`config.mk`:
```
export PLATFORM = asap7
export DESIGN_NAME = coin_change_gen
export DESIGN_NICKNAME = d
export VERILOG_FILES = /design/src/rtl/coin_pkg.sv /design/src/rtl/coin_select.sv /design/src/rtl/coin_change_gen.sv
export SDC_FILE = /design/constraint.sdc
export NUM_CORES = 1
export LEC_CHECK = 0
export BUFFER_PORTS_ARGS = -buffer_cell BUFx2_ASAP7_75t_R
export CAP_MARGIN = 10
export CORE_ASPECT_RATIO = 1.75
export CORE_UTILIZATION = 45
export CORNER = WC
export CTS_BUF_LIST = BUFx8_ASAP7_75t_R BUFx16f_ASAP7_75t_R
export DETAILED_ROUTE_END_ITERATION = 8
export PLACE_DENSITY = 0.66
export SYNTH_ARGS = -nofsm -noshare
export SYNTH_HDL_FRONTEND = slang
export SYNTH_SLANG_ARGS = --single-unit
```
`constraint.sdc`:
```
# times in ps, capacitances in fF
create_clock -name clk -period 690 [get_ports clk]
set_clock_uncertainty 10 [all_clocks]
set_input_delay 69 -clock clk [delete_from_list [all_inputs] [get_ports clk]]
set_output_delay 69 -clock clk [all_outputs]
set_load 0.5 [all_outputs]
```
`src/rtl/coin_pkg.sv`:
```
// Shared types and defaults for the coin change dispenser.
package coin_pkg;

  typedef enum logic [2:0] {
    ST_IDLE,
    ST_CHECK,
    ST_GIVE,
    ST_FAIL,
    ST_DONE
  } coin_state_t;

  // Index 0 holds the largest coin: {25,10,5,1} packed with 8-bit entries.
  localparam logic [31:0] DEF_DENOM_VAL = {8'd1, 8'd5, 8'd10, 8'd25};

  function automatic int idx_w(input int n);
    return (n > 1) ? $clog2(n) : 1;
  endfunction

endpackage

```
`src/rtl/coin_select.sv`:
```
// Combinational picker: lowest index whose coin fits the remainder and is in stock.
module coin_select
  import coin_pkg::*;
#(
  parameter int AMT_W     = 8,
  parameter int NUM_DENOM = 4,
  parameter int STK_W     = 4,
  localparam int IDX_W    = idx_w(NUM_DENOM)
) (
  input  logic [AMT_W-1:0]           rem,
  input  logic [NUM_DENOM*STK_W-1:0] stock,
  input  logic [NUM_DENOM*AMT_W-1:0] denom_val,
  output logic                       found,
  output logic [IDX_W-1:0]           idx
);

  logic [NUM_DENOM-1:0] elig;

  for (genvar gi = 0; gi < NUM_DENOM; gi++) begin : g_elig
    assign elig[gi] = (denom_val[gi*AMT_W +: AMT_W] <= rem) &&
                      (stock[gi*STK_W +: STK_W] != '0);
  end

  // Scan high to low so the lowest eligible index is the last one written.
  always_comb begin
    found = |elig;
    idx   = '0;
    for (int i = NUM_DENOM - 1; i >= 0; i--) begin
      if (elig[i]) idx = IDX_W'(i);
    end
  end

endmodule

```
`src/rtl/coin_change_gen.sv`:
```
// Greedy change dispenser with finite per-denomination stock, refill and rollback.
module coin_change_gen
  import coin_pkg::*;
#(
  parameter int AMT_W                          = 8,
  parameter int NUM_DENOM                      = 4,
  parameter logic [NUM_DENOM*AMT_W-1:0] DENOM_VAL = DEF_DENOM_VAL,
  parameter int STK_W                          = 4,
  parameter int INIT_STOCK                     = 4,
  localparam int IDX_W                         = idx_w(NUM_DENOM)
) (
  input  logic                       clk,
  input  logic                       rst_n,
  input  logic                       in_valid,
  output logic                       in_ready,
  input  logic [AMT_W-1:0]           in_amount,
  input  logic                       refill_valid,
  output logic                       refill_ready,
  input  logic [IDX_W-1:0]           refill_idx,
  input  logic [STK_W-1:0]           refill_cnt,
  output logic                       out_valid,
  input  logic                       out_ready,
  output logic [NUM_DENOM*AMT_W-1:0] out_counts,
  output logic                       out_error,
  output logic [NUM_DENOM*STK_W-1:0] stock
);

  coin_state_t state_reg, state_next;

  logic [AMT_W-1:0]           rem_reg;
  logic [IDX_W-1:0]           sel_reg;
  logic                       err_reg;
  logic [NUM_DENOM*AMT_W-1:0] counts_vec;
  logic [NUM_DENOM*STK_W-1:0] stock_vec;
  logic                       sel_found;
  logic [IDX_W-1:0]           sel_idx;
  logic [AMT_W-1:0]           sel_val;
  logic                       accept;
  logic                       refill_fire;

  coin_select #(
    .AMT_W    (AMT_W),
    .NUM_DENOM(NUM_DENOM),
    .STK_W    (STK_W)
  ) u_select (
    .rem      (rem_reg),
    .stock    (stock_vec),
    .denom_val(DENOM_VAL),
    .found    (sel_found),
    .idx      (sel_idx)
  );

  always_ff @(posedge clk or negedge rst_n) begin
    if (!rst_n) state_reg <= ST_IDLE;
    else        state_reg <= state_next;
  end

  always_comb begin
    state_next = state_reg;
    case (state_reg)
      ST_IDLE:  if (in_valid) state_next = ST_CHECK;
      ST_CHECK: begin
        if (rem_reg == '0)  state_next = ST_DONE;
        else if (sel_found) state_next = ST_GIVE;
        else                state_next = ST_FAIL;
      end
      ST_GIVE:  state_next = ST_CHECK;
      ST_FAIL:  state_next = ST_DONE;
      ST_DONE:  if (out_ready) state_next = ST_IDLE;
      default:  state_next = ST_IDLE;
    endcase
  end

  always_comb begin
    in_ready     = (state_reg == ST_IDLE);
    refill_ready = (state_reg == ST_IDLE) || (state_reg == ST_DONE);
    out_valid    = (state_reg == ST_DONE);
  end

  assign accept      = (state_reg == ST_IDLE) && in_valid;
  assign refill_fire = refill_valid && refill_ready;
  assign out_counts  = counts_vec;
  assign out_error   = err_reg;
  assign stock       = stock_vec;

  always_comb begin
    sel_val = '0;
    for (int i = 0; i < NUM_DENOM; i++) begin
      if (sel_reg == IDX_W'(i)) sel_val = DENOM_VAL[i*AMT_W +: AMT_W];
    end
  end

  always_ff @(posedge clk or negedge rst_n) begin
    if (!rst_n) begin
      rem_reg <= '0;
      sel_reg <= '0;
      err_reg <= 1'b0;
    end else begin
      case (state_reg)
        ST_IDLE: if (in_valid) begin
          rem_reg <= in_amount;
          err_reg <= 1'b0;
        end
        ST_CHECK: if (sel_found) sel_reg <= sel_idx;
        ST_GIVE:  rem_reg <= rem_reg - sel_val;
        ST_FAIL:  err_reg <= 1'b1;
        default:  ;
      endcase
    end
  end

  for (genvar gi = 0; gi < NUM_DENOM; gi++) begin : g_denom
    logic [AMT_W-1:0] cnt_reg;
    logic [STK_W-1:0] stk_reg;
    logic [STK_W:0]   refill_sum;
    logic             give_hit;
    logic             refill_hit;

    assign give_hit   = (state_reg == ST_GIVE) && (sel_reg == IDX_W'(gi));
    // An index beyond NUM_DENOM-1 matches no slot and is silently dropped.
    assign refill_hit = refill_fire && (refill_idx == IDX_W'(gi));
    assign refill_sum = {1'b0, stk_reg} + {1'b0, refill_cnt};

    always_ff @(posedge clk or negedge rst_n) begin
      if (!rst_n)                      cnt_reg <= '0;
      else if (accept)                 cnt_reg <= '0;
      else if (give_hit)               cnt_reg <= cnt_reg + 1'b1;
      else if (state_reg == ST_FAIL)   cnt_reg <= '0;
    end

    // Coins given in this request came out of this counter, so rollback fits.
    always_ff @(posedge clk or negedge rst_n) begin
      if (!rst_n)                      stk_reg <= STK_W'(INIT_STOCK);
      else if (give_hit)               stk_reg <= stk_reg - 1'b1;
      else if (state_reg == ST_FAIL)   stk_reg <= stk_reg + STK_W'(cnt_reg);
      else if (refill_hit)             stk_reg <= refill_sum[STK_W] ? '1 : refill_sum[STK_W-1:0];
    end

    assign counts_vec[gi*AMT_W +: AMT_W] = cnt_reg;
    assign stock_vec[gi*STK_W +: STK_W]  = stk_reg;
  end

endmodule
```
== Word level (Yosys, flattened, before mapping) ==
Index checks and enable logic that the tools add are counted.

* Bits in registers: 62
* Input bits: 19
* Output and inout port bits: 52
* Logic and storage cells: 125

* Add/subtract/negate cells: 17
* $lt $le $gt $ge: 4
* Eq/ne operators: 12
* Multiplexer cells: 42
* Reduce and logical (&&, ||, !) cells: 38

{| class="wikitable"
|+ Operators with widths
! operator !! count
|-
| 8-bit two-way mux || 13
|-
| 4-bit two-way mux || 16
|-
| 8-bit by 1-bit adder with 8-bit output (second input constant) || 4
|-
| 3-bit nonzero test || 8
|-
| 4-bit by 4-bit adder with 5-bit output || 4
|-
| 4-bit adder || 4
|-
| 8-bit one-hot mux with 2 select lines || 1
|-
| 4-bit nonzero test || 4
|-
| 4-bit by 1-bit subtractor with 4-bit output (second input constant) || 4
|-
| 3-bit one-hot mux with 5 select lines || 1
|-
| 1-bit logical AND || 14
|-
| 3-bit two-way mux || 3
|-
| 2-bit equality test (second input constant) || 4
|-
| 1-bit by 8-bit <= comparator with 1-bit output (first input constant) || 1
|-
| 3-bit by 8-bit <= comparator with 1-bit output (first input constant) || 1
|-
| 4-bit by 8-bit <= comparator with 1-bit output (first input constant) || 1
|-
| 5-bit by 8-bit <= comparator with 1-bit output (first input constant) || 1
|-
| 8-bit logical NOT || 1
|-
| 2-bit two-way mux || 4
|-
| 2-bit AND reduction || 4
|-
| 8-bit subtractor || 1
|-
| 3-bit by 2-bit equality test with 1-bit output (second input constant) || 2
|-
| 5-bit two-way mux || 1
|-
| 2-bit by 1-bit equality test with 1-bit output (second input constant) || 2
|-
| 11 further kinds || 14
|}

== Logic depth before layout (Yosys ltp) ==
Gate-level depths: netlist (run 1).

* Depth after elaboration: 7
* Gate-level depth with buffers: 11
* Mapped depth without buffers: 10

== Modules after synthesis ==
From an unflattened synthesis (run 1), not the netlist that was laid out.

* Cell total of the unflattened synthesis: 667
* Area total of the unflattened synthesis: 82.902 um^2

{| class="wikitable"
|+ By module, submodules not included
! module !! instances !! cells an instance !! area an instance (um^2) !! seq. area each (um^2)
|-
| coin_change_gen || 1 || 549 || 69.036 || 23.503
|-
| coin_select || 1 || 118 || 13.866 || 0.000
|}

== Worst setup path before layout (run 1) ==
No wires, ideal clock.

* Path kind: register to register
* Start: reg sel_reg[0]
* End: reg rem_reg[7]
* Setup time: 33.3 ps
* Data arrival time: 564.5 ps
* Required time: 646.7 ps
* Slack: 82.3 ps
* Stages on the path, launching flop included: 12
* Buffers on the path: 1
* Clock period less this slack: 607.7 ps
* Cells stage by stage: DFFASRHQNx1 -> INVx1 -> AND2x2 -> OA21x2 -> FAx1 -> INVx1 -> OAI21x1 -> AO222x2 -> OR3x1 -> XOR2x2 -> OA211x2 -> BUFx2

* Word-level cells in the longest chain between the ends: 7
* Elaborated cells on any way between the ends: 10
* Classes of those cells: add/sub (1); eq/ne (3); mux (5); reduce/logical (1)

{| class="wikitable"
|+ RTL lines
! element !! RTL line !! RTL
|-
| from (decl) || coin_change_gen.sv:31 || <nowiki>logic [IDX_W-1:0] sel_reg;</nowiki>
|-
| from (signal assigned) || coin_change_gen.sv:104 || <nowiki>ST_CHECK: if (sel_found) sel_reg <= sel_idx;</nowiki>
|-
| 2-bit logical NOT || coin_change_gen.sv:89 || <nowiki>if (sel_reg == IDX_W'(i)) sel_val = DENOM_VAL[i*AMT_W +: AMT_W];</nowiki>
|-
| 5-bit two-way mux || coin_change_gen.sv:89 ||
|-
| 8-bit two-way mux (2 in series) || coin_change_gen.sv:89 ||
|-
| 8-bit two-way mux (*) || coin_change_gen.sv:89 ||
|-
| 8-bit subtractor (*) || coin_change_gen.sv:105 || <nowiki>ST_GIVE: rem_reg <= rem_reg - sel_val;</nowiki>
|-
| 8-bit one-hot mux with 2 select lines (*) || coin_change_gen.sv:99 || <nowiki>case (state_reg)</nowiki>
|-
| to (signal assigned) || coin_change_gen.sv:101 || <nowiki>rem_reg <= in_amount;</nowiki>
|-
| to (signal assigned) || coin_change_gen.sv:105 ||
|-
| to (decl) || coin_change_gen.sv:30 || <nowiki>logic [AMT_W-1:0] rem_reg;</nowiki>
|}

Every way passes the cells marked *; elsewhere a longest branch is shown, timed or not.
A chain may end at the register's enable or synchronous reset.

== Worst setup path after layout (run 1) ==
Ends and elaborated chain as after synthesis.

==> results of run 1 <==
-- cell families after synthesis --
family | share of synthesized area (%)
adder cells (fa/ha/maj) | 5.754
buffers and inverters | 9.904
AND/OR/NAND/NOR | 22.17
XOR/XNOR | 2.646
AO/OA/AOI/OAI | 27.15
flip-flops | 32.32
other | 0.06014
-- metrics by stage --
stage	utilization, %	power, mW
floorplan	-	0.4151
global placement	51.42	0.4444
detailed placement	51.42	0.4480
CTS	52.76	0.5218
global route	52.76	0.5427
finish	52.76	0.5214
-- cell usage after synthesis, drive strengths merged --
cell type | instances | share of area, %
OA211 | 12 | 1.9
OA222 | 2 | 0.48
AO221 | 6 | 1.2
AO222 | 1 | 0.24
AND4 | 11 | 1.5
AO31 | 1 | 0.32
OR3 | 28 | 3.4
OAI22 | 1 | 0.20
FA | 16 | 4.5
AND5 | 2 | 0.32
AOI211 | 3 | 0.72
TIEHI | 1 | 0.060
AND3 | 28 | 3.4
OR5 | 2 | 0.32
AO22 | 3 | 0.54
AOI22 | 6 | 1.2
INV | 74 | 4.5
NAND2 | 34 | 4.3
AOI221 | 3 | 0.84
OR4 | 16 | 2.2
AO32 | 9 | 1.4
AND2 | 22 | 2.8
OR2 | 12 | 1.4
AO21 | 44 | 5.3
XOR2 | 2 | 0.44
AOI21 | 14 | 2.2
DFFASRHQN | 62 | 32
OAI21 | 31 | 5.0
XNOR2 | 10 | 2.2
NOR2 | 20 | 2.4
OA21 | 39 | 5.5
BUF | 44 | 5.4
MAJ | 7 | 1.3
-- area by class of cell --
cell class | instances | area [sq um]
tie | 62 | 2.712
clock inverter | 4 | 0.1895
sequential | 62 | 23.50
timing repair buffer | 81 | 5.934
inverter | 74 | 3.266
multi-input combinational | 385 | 41.98
fill | 913 | 74.36
tap | 122 | 3.558
clock buffer | 11 | 1.925
-- worst paths after layout --
kind                                                         from                                end  slack, ps
worst max-delay path                       sel_reg[0]$_DFFE_PN0P_             rem_reg[7]$_DFFE_PN0P_         62
worst min-delay path                                        rst_n  g_denom[3].cnt_reg[4]$_DFFE_PN0P_         11
worst max register to register             sel_reg[0]$_DFFE_PN0P_             rem_reg[7]$_DFFE_PN0P_         62
worst min register to register  g_denom[2].cnt_reg[7]$_DFFE_PN0P_  g_denom[2].cnt_reg[7]$_DFFE_PN0P_         91
max in group asynchronous                                   rst_n  g_denom[2].stk_reg[2]$_DFFE_PN1P_        493
min in group clk                                     in_amount[5]             rem_reg[5]$_DFFE_PN0P_         18
-- layout by cell type, fill, tap and decap left out, types with 14 or more instances in the layout --
| cell | Yosys | final |
|---|---|---|
| AND2x2 | 20 | 20 |
| AND3x1 | 27 | 27 |
| AO21x1 | 42 | 42 |
| AOI21x1 | 14 | 14 |
| BUFx2 | 30 | 79 |
| DFFASRHQNx1 | 62 | 62 |
| FAx1 | 16 | 16 |
| INVx1 | 72 | 75 |
| NAND2x1 | 31 | 31 |
| NOR2x1 | 20 | 20 |
| OA21x2 | 39 | 39 |
| OAI21x1 | 31 | 31 |
| OR3x1 | 28 | 28 |
| OR4x1 | 16 | 16 |
| TIEHIx1 | 1 | 62 |
-- power by group through the flow --
stage	registers, mW	clock network [mW]	logic [mW]
floorplan	0.119	0	0.296
global placement	0.141	0	0.304
detailed placement	0.141	0	0.307
CTS	0.140	0.0740	0.308
global route	0.143	0.0765	0.324
finish	0.140	0.0732	0.308
-- worst max-delay path: stages (launching register included) --
cell,delay [ps]
DFFASRHQNx1,118
INVx1,60
AND2x2,55
OA21x2,41
FAx1,34
INVx1,45
OAI21x1,21
AO222x2,76
OR3x1,50
XOR2x2,50
OA211x2,36
-- per-layer routing --
metal / vias to the layer above / share of wire (%) / track usage [%]
M1: 2082 / - / -
M2: 3082 / 31 / 17.99
M3: 356 / 57 / 21.36
M4: 62 / 7.9 / 1.681
M6: 0 / 0 / 0
M7: - / 0 / 0
M5: 0 / 4.0 / 3.275
==> flow_summary_export.csv, run 1 <==
group,metric,value,unit
critical_path,critPathMaxFanout,7,
finish,final_cell_area,83.06,sq um
power,intPower,0.2904,mW
power,power_leakage,850.0,nW
outcome,outcome,"complete, no violations",
routing,drc_errors,0,
routing,final_antenna_net_count,0,
die,fp-row-count,61,
die,die_h,18.82,um
routing,wirelength_m2,507,um
routing,wirelength,1638,um
die,start_util,46.20,%
sta,rsz0062_at_grt,"false",
synthesis,syn-cell-area,72.73,sq um
placed_design,hpwl,1288,um
die,core_area,157.4,sq um
finish,diodes,0,
cts,clockBufferDepth,2,
power,combPwrFrac,59.1,%
placed_design,placed_cells,786,
cts,insertion_delay,75,ps
synthesis,ys_seq_elements,62,
flow_run,cap_violations,0,
grt,grt_first_pass_wirelength,2618,um
power,p_seq_share,26.9,%
cts,cts_resized,0,
grt,grt_pass1_vias,5310,
finish,fin_cells,801,
synthesis,yosys.cell_types.count,41,
cts,cts_buffers,9,
placed_design,post_dp_cell_area,80.95,sq um
sta,layout_setup_ws,61.70,ps
critical_path,worst_setup_path_start_kind,"register",
finish,largest_reg_flops,32,
finish,syn_to_final_growth,14.21,%
grt,grt.total_usage,9.195,%
cts,root_buffer,"BUFx8",
grt,grt_overflow,0,
sta,relSlewSlack,35.71,%
power,pwr-share-clk,14.0,%
grt,grt_max_degree,39,
sta,tightest_slew,205.7,ps
die,die_w,11.61,um
sta,slew_violations,0,
cts,clk_pin_slew,20,ps
placed_design,place_congestion,0.5532,
sta,final_hold_viol_count,0,
cts,cts_max_level,3,
sta,timing.fmax,1.592,GHz
critical_path,end_kind,"register",
power,p_switching,0.2301,mW
sta,setup_viol,0,
cts,ctsHoldBuffers,0,
routing,wl_m3,935,um
synthesis,syn_avg_cell_area,0.1285,sq um
hold_path,hold_class,"in2async",
cts,clock-sinks,62,
routing,drtIter0Drc,233,
cts,cts_tree,"done",
critical_path,reg2reg_depth,10,
finish,nets,710,
critical_path,arrival,663,ps
placed_design,dp_slack,66.55,ps
finish,drive_above_1_share,30.78,%
placed_design,port_buffers,70,
routing,wl_m4,129,um
synthesis,syn-instance-count,566,
cts,cts_setup_buffers,0,
synthesis,ys.warnings.count,1,
sta,layout_min_cycle_time,628.3,ps
sta,hold_slack,10.58,ps
routing,vias_per_cell,6.969,
power,ir_drop,1.868,mV
sta,fin_crit_sh,91.06,%
critical_path,cp.required,725,ps
critical_path,worstSetupPathType,"reg2reg",
routing,vias,5582,
power,swShare,44.14,%
routing,firstDrtPassIters,3,
routing,wire_per_inst,2.045,um
power,p_per_area,6278,nW/um^2
die,boundaryPins,71,
sta,tns,0,ps
synthesis,ys_seq_area_share,32.32,%
die,die-area,218.4,sq um
No activity file was read; power rests on OpenSTA's default activity.
==> inputs of run 2 (changes only) <==
Settings changed: CORE_UTILIZATION 45 to 35, CTS_BUF_LIST BUFx8_ASAP7_75t_R BUFx16f_ASAP7_75t_R to BUFx8_ASAP7_75t_R, PLACE_DENSITY 0.66 to unset.
==> run 2 against run 1 <==
Against the previous run: worst hold slack better by 0.13 ps; fmax up 7.2%; count of clock-buffer cells in the layout increased by 2; die area rose by 24%; combinational power hardly changed; global-route usage shrank 1.1 points; via count rose by 0.54%; flip-flop and latch count did not move; core utilization fell by 12 points; wire length grew 8.0%; largest power group unchanged; sequential power about the same; critical path depth did not move.
==> flow_summary_export.csv, run 2 (synthesis gave the netlist of run 1 again) <==
group,metric,value,unit
finish,syn_to_final_growth,15.16,%
critical_path,crit_chain,"INVx1, AND2x2, OA21x2, FAx1, INVx1, OAI21x1, AO222x2, OR3x1, XOR2x2, OA211x2",
critical_path,max_stage_delay,92,ps
routing,vias_per_cell,6.861,
critical_path,critPathTopFamily,"compound AO/OA/AOI/OAI gates",
finish,diodes,0,
sta,final_hold_viol_count,0,
grt,grt_first_pass_wirelength,2791,um
die,boundaryPins,71,
cts,cts_setup_buffers,0,
grt,grt_pass1_vias,5416,
die,start_util,35.45,%
sta,tns,0,ps
placed_design,place_congestion,0.5557,
cts,insertion_delay,75,ps
power,p_per_area,6371,nW/um^2
sta,slew_violations,0,
critical_path,worst_setup_path_start_kind,"register",
sta,layout_min_cycle_time,586.0,ps
placed_design,hpwl,1392,um
outcome,outcome,"complete, no violations",
power,p_total,0.5335,mW
routing,drc_errors,0,
die,die_h,21.07,um
cts,ctsHoldBuffers,0,
power,power_leakage,853.3,nW
die,die-area,271.7,sq um
finish,largest_reg_flops,32,
sta,fin_crit_sh,84.93,%
critical_path,crit_buf_inv,2,
routing,wirelength,1769,um
finish,drive_above_1_share,30.83,%
sta,setup_viol,0,
cts,clock-sinks,62,
cts,cts_max_level,3,
sta,relSlewSlack,35.06,%
cts,root_buffer,"BUFx8",
sta,timing.fmax,1.706,GHz
grt,use_m3,19.20,%
routing,final_antenna_net_count,0,
critical_path,r2r_slack,104,ps
power,ir_drop,2.309,mV
finish,layout_common_cells,"BUFx2 (79), INVx1 (74), DFFASRHQNx1 (62), TIEHIx1 (62), AO21x1 (42)",
flow_run,cap_violations,0,
routing,wire_per_inst,2.163,um
routing,drtIter0Drc,165,
grt,top_usage_layer,"M3",
placed_design,port_buffers,70,
critical_path,worstSetupPathType,"reg2reg",
sta,rsz0062_at_grt,"false",
cts,cts_resized,0,
die,core_area,205.1,sq um
die,die_w,12.90,um
cts,cts_buffers,9,
critical_path,end_kind,"register",
critical_path,r2r_end,"rem_reg[7]$_DFFE_PN0P_",
routing,firstDrtPassIters,4,
sta,tightest_slew,207.8,ps
finish,nets,709,
die,fp-row-count,70,
grt,grt_max_degree,39,
cts,clockBufferDepth,2,
critical_path,reg2reg_depth,10,
critical_path,crit_top_cell,"INVx1",
routing,vias,5612,
grt,grt_use_m4,1.416,%
grt,grt.total_usage,8.065,%
finish,final_common_cell,"BUFx2",
critical_path,cp.required,728,ps
grt,gr-usage-m2,15.69,%
critical_path,arrival,624,ps
cts,clk_pin_slew,21,ps
critical_path,timing.rr.start,"sel_reg[0]$_DFFE_PN0P_",
critical_path,cpMaxStageDelayCell,"DFFASRHQNx1",
cts,cts_tree,"done",
hold_path,hold_class,"in2async",
critical_path,critPathMaxFanout,7,
grt,grt_overflow,0,
[run 2: layer usage]
metal | vias to the layer above | wire, um | share of wire (%)
M7 | - | 0 | 0
M6 | 0 | 0 | 0
M5 | 0 | 52 | 2.9
M4 | 50 | 107 | 6.0
M3 | 278 | 1022 | 58
M2 | 3204 | 587 | 33
M1 | 2080 | - | -
[run 2: area by class of cell]
type | count | area, sq um
well taps | 140 | 4.082
fillers | 1045 | 121.4
clock buffers | 13 | 2.274
flip-flops and latches | 62 | 23.50
repair buffers | 80 | 5.847
tie cells | 62 | 2.712
multi-input cells | 385 | 41.98
clock inverters | 2 | 0.08748
inverters | 74 | 3.266
[run 2: worst max path at each step]
stage / start / to / slack (ps) / cells past startpoint
floorplan: sel_reg[0]$_DFFE_PN0P_ / rem_reg[7]$_DFFE_PN0P_ / 82 / 11
global placement: sel_reg[0]$_DFFE_PN0P_ / rem_reg[7]$_DFFE_PN0P_ / 113 / 10
detailed placement: sel_reg[0]$_DFFE_PN0P_ / rem_reg[7]$_DFFE_PN0P_ / 106 / 10
CTS: sel_reg[1]$_DFFE_PN0P_ / rem_reg[7]$_DFFE_PN0P_ / 105 / 9
global route: sel_reg[1]$_DFFE_PN0P_ / rem_reg[7]$_DFFE_PN0P_ / 84 / 9
finish: sel_reg[0]$_DFFE_PN0P_ / rem_reg[7]$_DFFE_PN0P_ / 104 / 10
[run 2: per-stage QoR]
| step | setup WS (ps) | hold WS [ps] | util (%) | instance area [sq um] | cells |
|---|---|---|---|---|---|
| floorplan | 82.26 | 16.16 | - | 75.39 | 627 |
| global route | 83.78 | 14.82 | 40.82 | 83.75 | 818 |
| CTS | 105.1 | 13.16 | 40.82 | 83.75 | 818 |
| detailed placement | 105.8 | 92.57 | 39.67 | 81.39 | 803 |
| global placement | 112.5 | 89.35 | 39.67 | 81.39 | 803 |
| finish | 104.0 | 10.71 | 40.82 | 83.75 | 818 |
[run 2: power breakdown]
part           total [mW]  switching (mW)  internal, mW
clock network      0.0803          0.0302        0.0501
registers           0.143          0.0444        0.0981
logic               0.311           0.159         0.151
==> inputs of run 3 (changes only) <==
Clock period 690 ps to 540 ps, I/O delays scaled along.
==> run 3 against run 2 <==
Against the previous run: combinational power is 47% higher; final cell count is 5.5% higher; sequential share of layout area decreased by 1.1 points; wire length up 3.4%; core utilization rose by 1.7 points; critical path depth unchanged; largest cell class unchanged.
==> flow_summary_export.csv, run 3 (synthesis gave the netlist of run 1 again) <==
group,metric,value,unit
sta,final_hold_viol_count,0,
die,die-area,271.7,sq um
power,ir_drop,2.478,mV
critical_path,end_kind,"register",
die,core_area,205.1,sq um
cts,cts_tree,"done",
finish,diodes,0,
routing,vias_per_cell,6.824,
placed_design,place_congestion,0.5965,
finish,drive_above_1_share,35.68,%
critical_path,worst_setup_path_start_kind,"register",
finish,layout_common_cells,"BUFx2 (122), INVx1 (70), DFFASRHQNx1 (62), TIEHIx1 (62), AO21x1 (42)",
cts,clockBufferDepth,2,
critical_path,cp.required,575,ps
critical_path,worstSetupPathType,"reg2reg",
grt,grt_max_degree,35,
die,die_w,12.90,um
placed_design,port_buffers,70,
critical_path,arrival,564,ps
cts,cts_resized,0,
cts,clock-sinks,62,
die,die_h,21.07,um
grt,grt_pass1_vias,5613,
routing,final_antenna_net_count,0,
routing,wirelength,1830,um
flow_run,cap_violations,0,
routing,wl_m3,1078,um
cts,cts_buffers,9,
die,fp-row-count,70,
die,boundaryPins,71,
placed_design,hpwl,1458,um
hold_path,holdCritStartpoint,"out_ready",
routing,drtIter0Drc,150,
critical_path,critPathMaxFanout,3,
die,start_util,35.45,%
sta,relSlewSlack,42.48,%
power,p_per_area,8197,nW/um^2
routing,wire_per_inst,2.121,um
power,swShare,43.60,%
power,p_total,0.7148,mW
power,p_seq_share,22.2,%
cts,insertion_delay,75,ps
power,combPwrFrac,64.0,%
sta,tightest_slew,184.1,ps
critical_path,max_stage_delay,98,ps
sta,fin_crit_sh,98.02,%
finish,utilization,42.51,%
finish,largest_reg_flops,32,
power,power_leakage,919.5,nW
routing,vias,5889,
sta,setup_viol,0,
routing,drc_errors,0,
grt,grt_first_pass_wirelength,2856,um
sta,slew_violations,0,
placed_design,placed_cells,843,
power,pwr-share-clk,13.8,%
hold_path,hold_class,"in2reg",
critical_path,crit_start,"sel_reg[0]$_DFFE_PN0P_",
finish,syn_to_final_growth,19.91,%
placed_design,dp_slack,6.342,ps
cts,root_buffer,"BUFx8",
cts,cts_max_level,3,
sta,timing.fmax,1.889,GHz
power,p_switching,0.3117,mW
finish,final_cell_area,87.20,sq um
routing,wl_m4,110,um
outcome,outcome,"complete, no violations",
grt,grt.total_usage,8.318,%
sta,rsz0062_at_grt,"true",
sta,layout_min_cycle_time,529.3,ps
finish,final_common_cell,"BUFx2",
sta,layout_setup_ws,10.70,ps
critical_path,timing.rr.start,"sel_reg[0]$_DFFE_PN0P_",
grt,grt_overflow,0,
power,intPower,0.4023,mW
routing,wirelength_m2,584,um
finish,fin_cells,863,
critical_path,cpMaxStageDelayCell,"DFFASRHQNx1",
critical_path,crit_chain,"INVx2, AND2x4, OA21x2, FAx1, INVx1, OAI21x1, AO222x2, OR3x1, XOR2x2, OA211x2",
routing,firstDrtPassIters,3,
cts,clk_pin_slew,21,ps
placed_design,post_dp_cell_area,84.56,sq um
finish,nets,755,
==> run 3: repair_timing <==
item	in CTS	in global routing
setup endpoints to repair	0	3
hold buffers	2	0
hold endpoints to repair	18	0
setup buffers	0	4
==> run 3: routing by layer <==
layer,track usage (%),part of all wire (%),vias to the layer above
M1,-,-,2170
M2,15.61,32,3356
M3,20.09,59,302
M4,1.519,6.0,61
M5,2.568,3.1,0
M6,0,0,0
M7,0,0,-
==> run 3: final cells by class <==
type	count	area, sq um
clock inverters	2	0.1021
clock buffers	12	2.100
repair buffers	126	9.360
fillers	1094	117.9
tie cells	62	2.712
flip-flops and latches	62	23.50
inverters	74	3.310
multi-input cells	385	42.03
well taps	140	4.082
==> run 3: worst max-delay path: cells and delay by family, from the launching register on <==
family | cells | cell delay (ps)
adders and majority gates | 1 | 35
and+or+nand+nor | 2 | 76
buffers and inverters | 2 | 64
AOI/OAI and AO/OA | 4 | 165
DFF | 1 | 98
xor gates and xnor gates | 1 | 49
==> run 3: through the flow <==
step / setup TNS [ps] / hold slack, ps
floorplan: -44.15 / 1.158
global placement: 0 / 76.72
detailed placement: 0 / 77.62
CTS: 0 / 4.953
global route: -3.039 / 6.308
finish: 0 / 7.047
==> run 3: final timing paths <==
| path | endpoint | slack (ps) | cells after the start |
|---|---|---|---|
| max in group asynchronous | g_denom[1].stk_reg[1]$_DFFE_PN0P_ | 363 | 3 |
| hold reg to reg | g_denom[2].cnt_reg[7]$_DFFE_PN0P_ | 92 | 3 |
| hold / removal | state_reg[2]$_DFFE_PN0P_ | 7 | 3 |
| setup / recovery | rem_reg[7]$_DFFE_PN0P_ | 11 | 10 |
| setup reg to reg | rem_reg[7]$_DFFE_PN0P_ | 11 | 10 |
| min in group asynchronous | g_denom[3].cnt_reg[6]$_DFFE_PN0P_ | 14 | 2 |
==> run 3: power by group through the flow <==
stage	Combinational (mW)	Clock [mW]	Sequential, mW
6_report	0.458	0.0986	0.158
3_3_place_gp	0.445	0	0.159
3_5_place_dp	0.451	0	0.160
5_1_grt	0.479	0.103	0.161
2_1_floorplan	0.381	0	0.152
4_1_cts	0.453	0.100	0.158
